[src/rtl/ex_stage_pkg.sv]
// Shared encodings for the execute stage: ALU opcodes, operand-B selects,
// writeback sources, multiply FSM states and small arithmetic helpers.
package ex_stage_pkg;

  typedef enum logic [3:0] {
    aluop_add   = 4'd0,
    aluop_sub   = 4'd1,
    aluop_and   = 4'd2,
    aluop_or    = 4'd3,
    aluop_xor   = 4'd4,
    aluop_nor   = 4'd5,
    aluop_slt   = 4'd6,
    aluop_sltu  = 4'd7,
    aluop_sll   = 4'd8,
    aluop_srl   = 4'd9,
    aluop_sra   = 4'd10,
    aluop_lui   = 4'd11,
    aluop_mult  = 4'd12,
    aluop_multu = 4'd13,
    aluop_mfhi  = 4'd14,
    aluop_mflo  = 4'd15
  } aluop_e;

  typedef enum logic [1:0] {
    alu_src_rt     = 2'd0,
    alu_src_imm    = 2'd1,
    alu_src_link   = 2'd2,
    alu_src_rt_alt = 2'd3
  } alu_src_e;

  typedef enum logic [1:0] {
    wb_src_alu_result = 2'd0,
    wb_src_mem_data   = 2'd1,
    wb_src_pc         = 2'd2,
    wb_src_rsvd       = 2'd3
  } wb_src_e;

  typedef enum logic [1:0] {
    st_idle     = 2'd0,
    st_mul_busy = 2'd1,
    st_mul_done = 2'd2
  } mul_state_e;

  function automatic logic [31:0] abs32(input logic [31:0] v);
    return v[31] ? (32'd0 - v) : v;
  endfunction

  function automatic logic add_ovf(input logic [31:0] a, input logic [31:0] b);
    logic [31:0] s;
    s = a + b;
    return (a[31] == b[31]) && (s[31] != a[31]);
  endfunction

  function automatic logic sub_ovf(input logic [31:0] a, input logic [31:0] b);
    logic [31:0] d;
    d = a - b;
    return (a[31] != b[31]) && (d[31] != a[31]);
  endfunction

  function automatic logic [63:0] apply_sign(input logic [63:0] p, input logic neg);
    return neg ? (64'd0 - p) : p;
  endfunction

endpackage

[src/rtl/ex_stage_mul_seq.sv]
// Iterative unsigned shift-add multiplier: one partial product per cycle,
// MUL_ITERS cycles after start; done marks the cycle of the final iteration.
module mul_seq
  import ex_stage_pkg::*;
#(
  parameter int MUL_ITERS = 32
) (
  input  logic        clk,
  input  logic        rst,
  input  logic        abort,
  input  logic        start,
  input  logic [31:0] a,
  input  logic [31:0] b,
  output logic        busy,
  output logic        done,
  output logic [63:0] product
);

  localparam int CW = $clog2(MUL_ITERS);
  localparam logic [CW-1:0] LAST = CW'(MUL_ITERS - 1);

  logic [63:0]   mcand;
  logic [31:0]   mplier;
  logic [63:0]   acc;
  logic [CW-1:0] count;
  logic          running;

  // Load operands on start, then add one shifted multiplicand per cycle.
  always_ff @(posedge clk) begin
    if (!rst) begin
      mcand   <= 64'd0;
      mplier  <= 32'd0;
      acc     <= 64'd0;
      count   <= '0;
      running <= 1'b0;
    end else if (abort) begin
      running <= 1'b0;
      count   <= '0;
    end else if (start) begin
      mcand   <= {32'd0, a};
      mplier  <= b;
      acc     <= 64'd0;
      count   <= '0;
      running <= 1'b1;
    end else if (running) begin
      if (mplier[0]) acc <= acc + mcand;
      mcand  <= {mcand[62:0], 1'b0};
      mplier <= {1'b0, mplier[31:1]};
      count  <= count + CW'(1);
      if (count == LAST) running <= 1'b0;
    end
  end

  assign busy    = running;
  assign done    = running && (count == LAST);
  assign product = acc;

endmodule

[src/rtl/ex_stage.sv]
// Execute stage with EX/MEM register and a stalling iterative HI/LO multiplier.
// Build option: ALU_OVF_EN blocks writeback and flags ovf_exc on signed add/sub overflow.
module ex_stage
  import ex_stage_pkg::*;
#(
  parameter int MUL_ITERS = 32
) (
  input  logic        clk,
  input  logic        rst,
  input  logic        flush,
  input  logic [31:0] ex_rdata1,
  input  logic [31:0] ex_rdata2,
  input  logic [31:0] ex_ext_imm,
  input  logic [4:0]  ex_sa,
  input  logic [3:0]  ex_aluop,
  input  logic [1:0]  ex_alu_src,
  input  logic        ex_mem_wr,
  input  logic        ex_reg_wr,
  input  logic [4:0]  ex_waddr,
  input  logic [1:0]  ex_reg_wb_src,
  input  logic [31:0] ex_pc,
  output logic [31:0] mem_alu_result,
  output logic [31:0] mem_wdata,
  output logic [4:0]  mem_waddr,
  output logic        mem_reg_wr,
  output logic        mem_mem_wr,
  output logic [1:0]  mem_reg_wb_src,
  output logic [31:0] mem_pc,
  output logic        stall_req,
  output logic [31:0] hi_o,
  output logic [31:0] lo_o,
  output logic        ovf_exc
);

`ifdef ALU_OVF_EN
  localparam logic OVF_EN = 1'b1;
`else
  localparam logic OVF_EN = 1'b0;
`endif

  aluop_e      op;
  alu_src_e    src;
  mul_state_e  state;
  logic [31:0] opb, alu_res, mul_a, mul_b;
  logic [63:0] product;
  logic        ovf, ovf_kill, is_mul, is_signed_mul, start, bubble, mul_sign;
  logic        mul_busy, mul_done;

  assign op            = aluop_e'(ex_aluop);
  assign src           = alu_src_e'(ex_alu_src);
  assign is_signed_mul = (op == aluop_mult);
  assign is_mul        = is_signed_mul || (op == aluop_multu);
  assign mul_a         = is_signed_mul ? abs32(ex_rdata1) : ex_rdata1;
  assign mul_b         = is_signed_mul ? abs32(ex_rdata2) : ex_rdata2;
  assign start         = (state == st_idle) && is_mul && !flush && !mul_busy;
  assign bubble        = flush || stall_req || is_mul;
  assign ovf_kill      = ovf && OVF_EN;

  // Single-cycle ALU; a link select overrides the opcode with pc+8.
  always_comb begin
    opb     = (src == alu_src_imm) ? ex_ext_imm : ex_rdata2;
    alu_res = 32'h0;
    ovf     = 1'b0;
    if (src == alu_src_link) begin
      alu_res = ex_pc + 32'd8;
    end else begin
      case (op)
        aluop_add:  begin alu_res = ex_rdata1 + opb; ovf = add_ovf(ex_rdata1, opb); end
        aluop_sub:  begin alu_res = ex_rdata1 - opb; ovf = sub_ovf(ex_rdata1, opb); end
        aluop_and:  alu_res = ex_rdata1 & opb;
        aluop_or:   alu_res = ex_rdata1 | opb;
        aluop_xor:  alu_res = ex_rdata1 ^ opb;
        aluop_nor:  alu_res = ~(ex_rdata1 | opb);
        aluop_slt:  alu_res = {31'd0, $signed(ex_rdata1) < $signed(opb)};
        aluop_sltu: alu_res = {31'd0, ex_rdata1 < opb};
        aluop_sll:  alu_res = opb << ex_sa;
        aluop_srl:  alu_res = opb >> ex_sa;
        aluop_sra:  alu_res = $signed(opb) >>> ex_sa;
        aluop_lui:  alu_res = {opb[15:0], 16'h0000};
        aluop_mfhi: alu_res = hi_o;
        aluop_mflo: alu_res = lo_o;
        default:    alu_res = 32'h0;
      endcase
    end
  end

  // Stall covers the detect cycle and every busy cycle, but not the done cycle.
  always_comb begin
    stall_req = 1'b0;
    case (state)
      st_idle:     stall_req = is_mul && !flush;
      st_mul_busy: stall_req = 1'b1;
      st_mul_done: stall_req = 1'b0;
      default:     stall_req = 1'b0;
    endcase
  end

  mul_seq #(.MUL_ITERS(MUL_ITERS)) u_mul (
    .clk     (clk),
    .rst     (rst),
    .abort   (flush),
    .start   (start),
    .a       (mul_a),
    .b       (mul_b),
    .busy    (mul_busy),
    .done    (mul_done),
    .product (product)
  );

  // Multiply sequencing and HI/LO ownership; flush wins over completion.
  always_ff @(posedge clk) begin
    if (!rst) begin
      state    <= st_idle;
      mul_sign <= 1'b0;
      hi_o     <= 32'd0;
      lo_o     <= 32'd0;
    end else if (flush) begin
      state <= st_idle;
    end else begin
      case (state)
        st_idle: begin
          if (start) begin
            state    <= st_mul_busy;
            mul_sign <= is_signed_mul && (ex_rdata1[31] ^ ex_rdata2[31]);
          end
        end
        st_mul_busy: begin
          if (mul_done) state <= st_mul_done;
        end
        st_mul_done: begin
          {hi_o, lo_o} <= apply_sign(product, mul_sign);
          state        <= st_idle;
        end
        default: state <= st_idle;
      endcase
    end
  end

  // EX/MEM register; stalls, multiplies and flushes insert a bubble.
  always_ff @(posedge clk) begin
    if (!rst || bubble) begin
      mem_alu_result <= 32'd0;
      mem_wdata      <= 32'd0;
      mem_waddr      <= 5'd0;
      mem_reg_wr     <= 1'b0;
      mem_mem_wr     <= 1'b0;
      mem_reg_wb_src <= wb_src_alu_result;
      mem_pc         <= 32'd0;
      ovf_exc        <= 1'b0;
    end else begin
      mem_alu_result <= alu_res;
      mem_wdata      <= ex_rdata2;
      mem_waddr      <= ex_waddr;
      mem_reg_wr     <= ex_reg_wr && !ovf_kill;
      mem_mem_wr     <= ex_mem_wr;
      mem_reg_wb_src <= ex_reg_wb_src;
      mem_pc         <= ex_pc;
      ovf_exc        <= ovf_kill;
    end
  end

endmodule

[config.mk]
export PLATFORM = asap7
export DESIGN_NAME = ex_stage
export DESIGN_NICKNAME = d
export VERILOG_FILES = /design/src/rtl/ex_stage_pkg.sv /design/src/rtl/ex_stage_mul_seq.sv /design/src/rtl/ex_stage.sv
export SDC_FILE = /design/constraint.sdc
export NUM_CORES = 1
export LEC_CHECK = 0
export ABC_CLOCK_PERIOD_IN_PS = 760
export BUFFER_PORTS_ARGS = -buffer_cell BUFx4_ASAP7_75t_R
export CORE_ASPECT_RATIO = 1.25
export CORE_MARGIN = 1
export CORE_UTILIZATION = 36
export CORNER = TC
export DETAILED_ROUTE_END_ITERATION = 7
export PLACE_DENSITY_LB_ADDON = 0.15
export SETUP_SLACK_MARGIN = 20.0
export SLEW_MARGIN = 30
export SYNTH_ARGS = -nofsm -noshare
export SYNTH_HDL_FRONTEND = slang
export SYNTH_HIERARCHICAL = 1
export SYNTH_MINIMUM_KEEP_SIZE = 0
export SYNTH_SLANG_ARGS = --single-unit
[constraint.sdc]
# times in ps, capacitances in fF
create_clock -name clk -period 760 [get_ports clk]
set_clock_uncertainty 15 [all_clocks]
set_input_delay 38 -clock clk [delete_from_list [all_inputs] [get_ports clk]]
set_output_delay 38 -clock clk [all_outputs]
set_load 5 [all_outputs]
==> results.md <==
* Yosys top cell area share at 0.179
* Combinational Power Share at 0.328
* Pin count of the biggest net entering global routing at 107
* HP Class: in2reg
* CP Max Fanout at 7
* Routed Antenna Nets at 0
* Ys async rst share at 0
* GRT Total Usage at 0.148
* Startpoint types: flip-flop
* PD cells at 2800 nW/um2
* Routed M4 length at 2470 um
* Clk pwr share at 0.342
* # H-tree levels at 1
* Worst-path clk slew at 19 ps
* Final #Nets at 5,213
* WP data required at ~820 ps
* Crit-path cells: INVx1 > OR5x1 > OR5x1 > OR5x1 > OR4x1 > OR2x2 > NOR2x1 > NAND2x1 > OR4x1 > NAND2x1 > XNOR2x2 > OA211x2
* RSZ-0062 raised after global routing: false
* Global-route wire length before repair at 29,500 um
* Vias per std cell at between 9 and 10
* DR iter-0 viols at 1,256
* Min-delay src: rst
* Top_reg_cell synth: DFFHQNx1
* Crit path capture type: flip-flop
* Period minus WS final at 625 ps
* # diodes at 0
* Ports at 322
* Mapped cell area at 551 um2
* Distinct cells, synth at a little over 50
* Clk sinks at 338
* Peak supply drop at 0.00223 V
* DRC viols at 0
* Area growth, synth to finish at 9.31%
* Routed len/inst at 4.00 um
* Fmax at 1600 MHz
* Final period utilization at 0.823
* Setup Total Neg Slack at 0 ps
* Relative slew slack at 0.271
* Row cnt at 161
* Hold Path End: u_mul/mcand[36]$_SDFFE_PN0P_
* Critical Path Most Common Cell: OR5x1
* Flop pwr share at 0.329
* Top Family by Delay on Critical Path: simple AND/OR/NAND/NOR gates
* GPL Wtd Cong at just under 0.7
* DRT Wirelength at 21,900 um
* Flops & latches, synth at 338
* Endpoints failing setup at 0
* Final Hold Fails at 0
* Final core utilization at 0.397
* Port-buffer cells at 320
* CP max stage delay at 73 ps
* Die extent in x at 37.0 um
* Buf/Inv on CP at 1
* Clock Latency Late Sink at 91 ps
* R2r setup slk at 135 ps
* Synth warn at 33
* Root buf cell: BUFx16f
* Switch Pwr at 0.550 mW
* Internal power at around 1.1 mW
* Initial core utilization at 0.363
* Worst Tran Pin Value at 233 ps
* Gate Count Post-Synth at 4,832
* Worst r2r src: u_mul/product[3]$_SDFFE_PN0P_
* Resized cells post-CTS at 0
* Crit path kind: reg2reg
* WP data arrival at 687 ps
* Syn Nets at 4,986
* Synth area leaders: DFFHQNx1 18%, OA211x2 6.0%, AO21x1 5.9%
* Hold Crit Depth at 3
* CORE AREA at 1520 um2
* Area leader, netlist: DFFHQNx1
* M3 WL at around 11,000 um
* Switch share at 0.326
* CTS Buf Count at 23
* Critical path's slowest cell: DFFHQNx1
* Clock Tree Buf Depth at 3
* DPL Wire Length at 17,400 um
* TritonRoute pass-1 iters at 4
* Status: complete, no violations
* TritonCTS clock tree: built
* Via count at 49,400
* Share of cells above drive strength 1 at 0.445
* Power Total at 1.69 mW
* Path depth of the worst reg2reg path at 12
* Number of global-route vias before repair at 41,900
* Slew Viols, Final at 0
* LEAKAGE at 596 nW
* Total grt overflow at 0
* Die Span Y at between 40 and 50 um
* Synth cell count leaders: 433 x INVx1, 371 x AO21x1, 370 x BUFx2
* M2 WL at 7590 um
* Maxcap violations at 0
* RR Endpoint: hi_o[31]$_SDFFE_PN0P_
* Syn_area_per_cell at 0.114 um2
* Die area at 1690 um2
* Sequential element share of the synthesized area at 0.179
* Count leader, synth: INVx1
## kinds of logic after synthesis
kind of cell / Yosys count / share of synthesized area
other: 1 / 0.0000794
AO/OA/AOI/OAI: 1535 / 0.332
AND/OR/NAND/NOR: 1716 / 0.286
buffers and inverters: 834 / 0.0889
adder cells (fa/ha/maj): 97 / 0.0235
flip-flops: 338 / 0.179
XOR/XNOR: 311 / 0.0906
## layout make-up
class                   instances  area, um2
clock inverters                10       2.01
tie cells                       1     0.0437
multi-input cells            3659        404
clock buffers                  32       11.5
inverters                     435       19.1
repair buffers                601       55.9
well taps                     403       11.8
flip-flops and latches        338       98.6
fillers                      7859        916
## stage by stage
stage	instance area [um2]	setup slack, ps	instances	hold slack (ps)
detailed placement	571	130	5201	41.9
floorplan	551	194	4832	30.0
CTS	601	139	5476	0.218
global placement	570	134	5199	42.1
global route	602	120	5479	5.81
finish	602	135	5479	13.0
## tightest hold or removal path: cells and delay by family
kind / cells / cell delay, ps
AND/OR/NAND/NOR: 1 / 34
buffers and inverters: 2 / 56
## placed cells by master (no fill, tap or decap), drive strengths merged, types with 94 or more instances in the layout
cell type	count
NAND2	286
OR4	99
AND4	146
OA211	285
INV	441
NOR2	170
XOR2	115
OR2	167
OA21	299
MAJ	94
AND2	351
AO221	101
BUF	633
AO21	375
OAI21	97
AND3	225
DFFHQN	338
XNOR2	196
OR3	195
## how the worst max path moves through the flow
stage,depth (start not counted),slack (ps),startpoint,endpoint
after floorplan,15,194,ex_rdata2[0],u_mul/mplier[29]$_SDFFE_PN0P_
after global placement,14,134,ex_alu_src[0],mem_alu_result[24]$_SDFF_PP0_
after detailed placement,14,130,ex_alu_src[0],mem_alu_result[24]$_SDFF_PP0_
after CTS,12,139,u_mul/product[3]$_SDFFE_PN0P_,hi_o[31]$_SDFFE_PN0P_
after global routing,12,120,u_mul/product[3]$_SDFFE_PN0P_,hi_o[31]$_SDFFE_PN0P_
final,12,135,u_mul/product[3]$_SDFFE_PN0P_,hi_o[31]$_SDFFE_PN0P_
## layer usage
layer / part of all wire / up-vias / GRT usage
M7: 0.0017 / - / 0.00227
M3: 0.49 / 3609 / 0.306
M6: 0.000091 / 8 / 0.000146
M2: 0.35 / 27600 / 0.312
M4: 0.11 / 490 / 0.0494
M1: - / 17700 / -
M5: 0.054 / 8 / 0.0504
## flip-flops by register name, summed over array words and instances, names as in the netlist
signal and flops:
mem_reg_wb_src 2, mem_wdata 32, mul_sign 1, state 2
u_mul/count 5, lo_o 32, u_mul/mcand 64, u_mul/busy 1
mem_mem_wr 1, u_mul/mplier 32, hi_o 32, mem_pc 32
mem_waddr 5, u_mul/product 64, mem_alu_result 32, mem_reg_wr 1
## repair_timing
item | 4_1_cts | 5_1_grt
hold endpoints to repair | 127 | 0
hold buffers | 233 | 0
setup buffers | 0 | 0
## power groups by stage
stage | clock, mW | sequential, mW | combinational (mW)
after global placement | 0 | 0.573 | 0.524
after floorplan | 0 | 0.566 | 0.412
after CTS | 0.584 | 0.556 | 0.543
after global routing | 0.602 | 0.555 | 0.564
final | 0.577 | 0.556 | 0.554
after detailed placement | 0 | 0.573 | 0.523
Note: power is estimated with default switching activity, not from simulation.
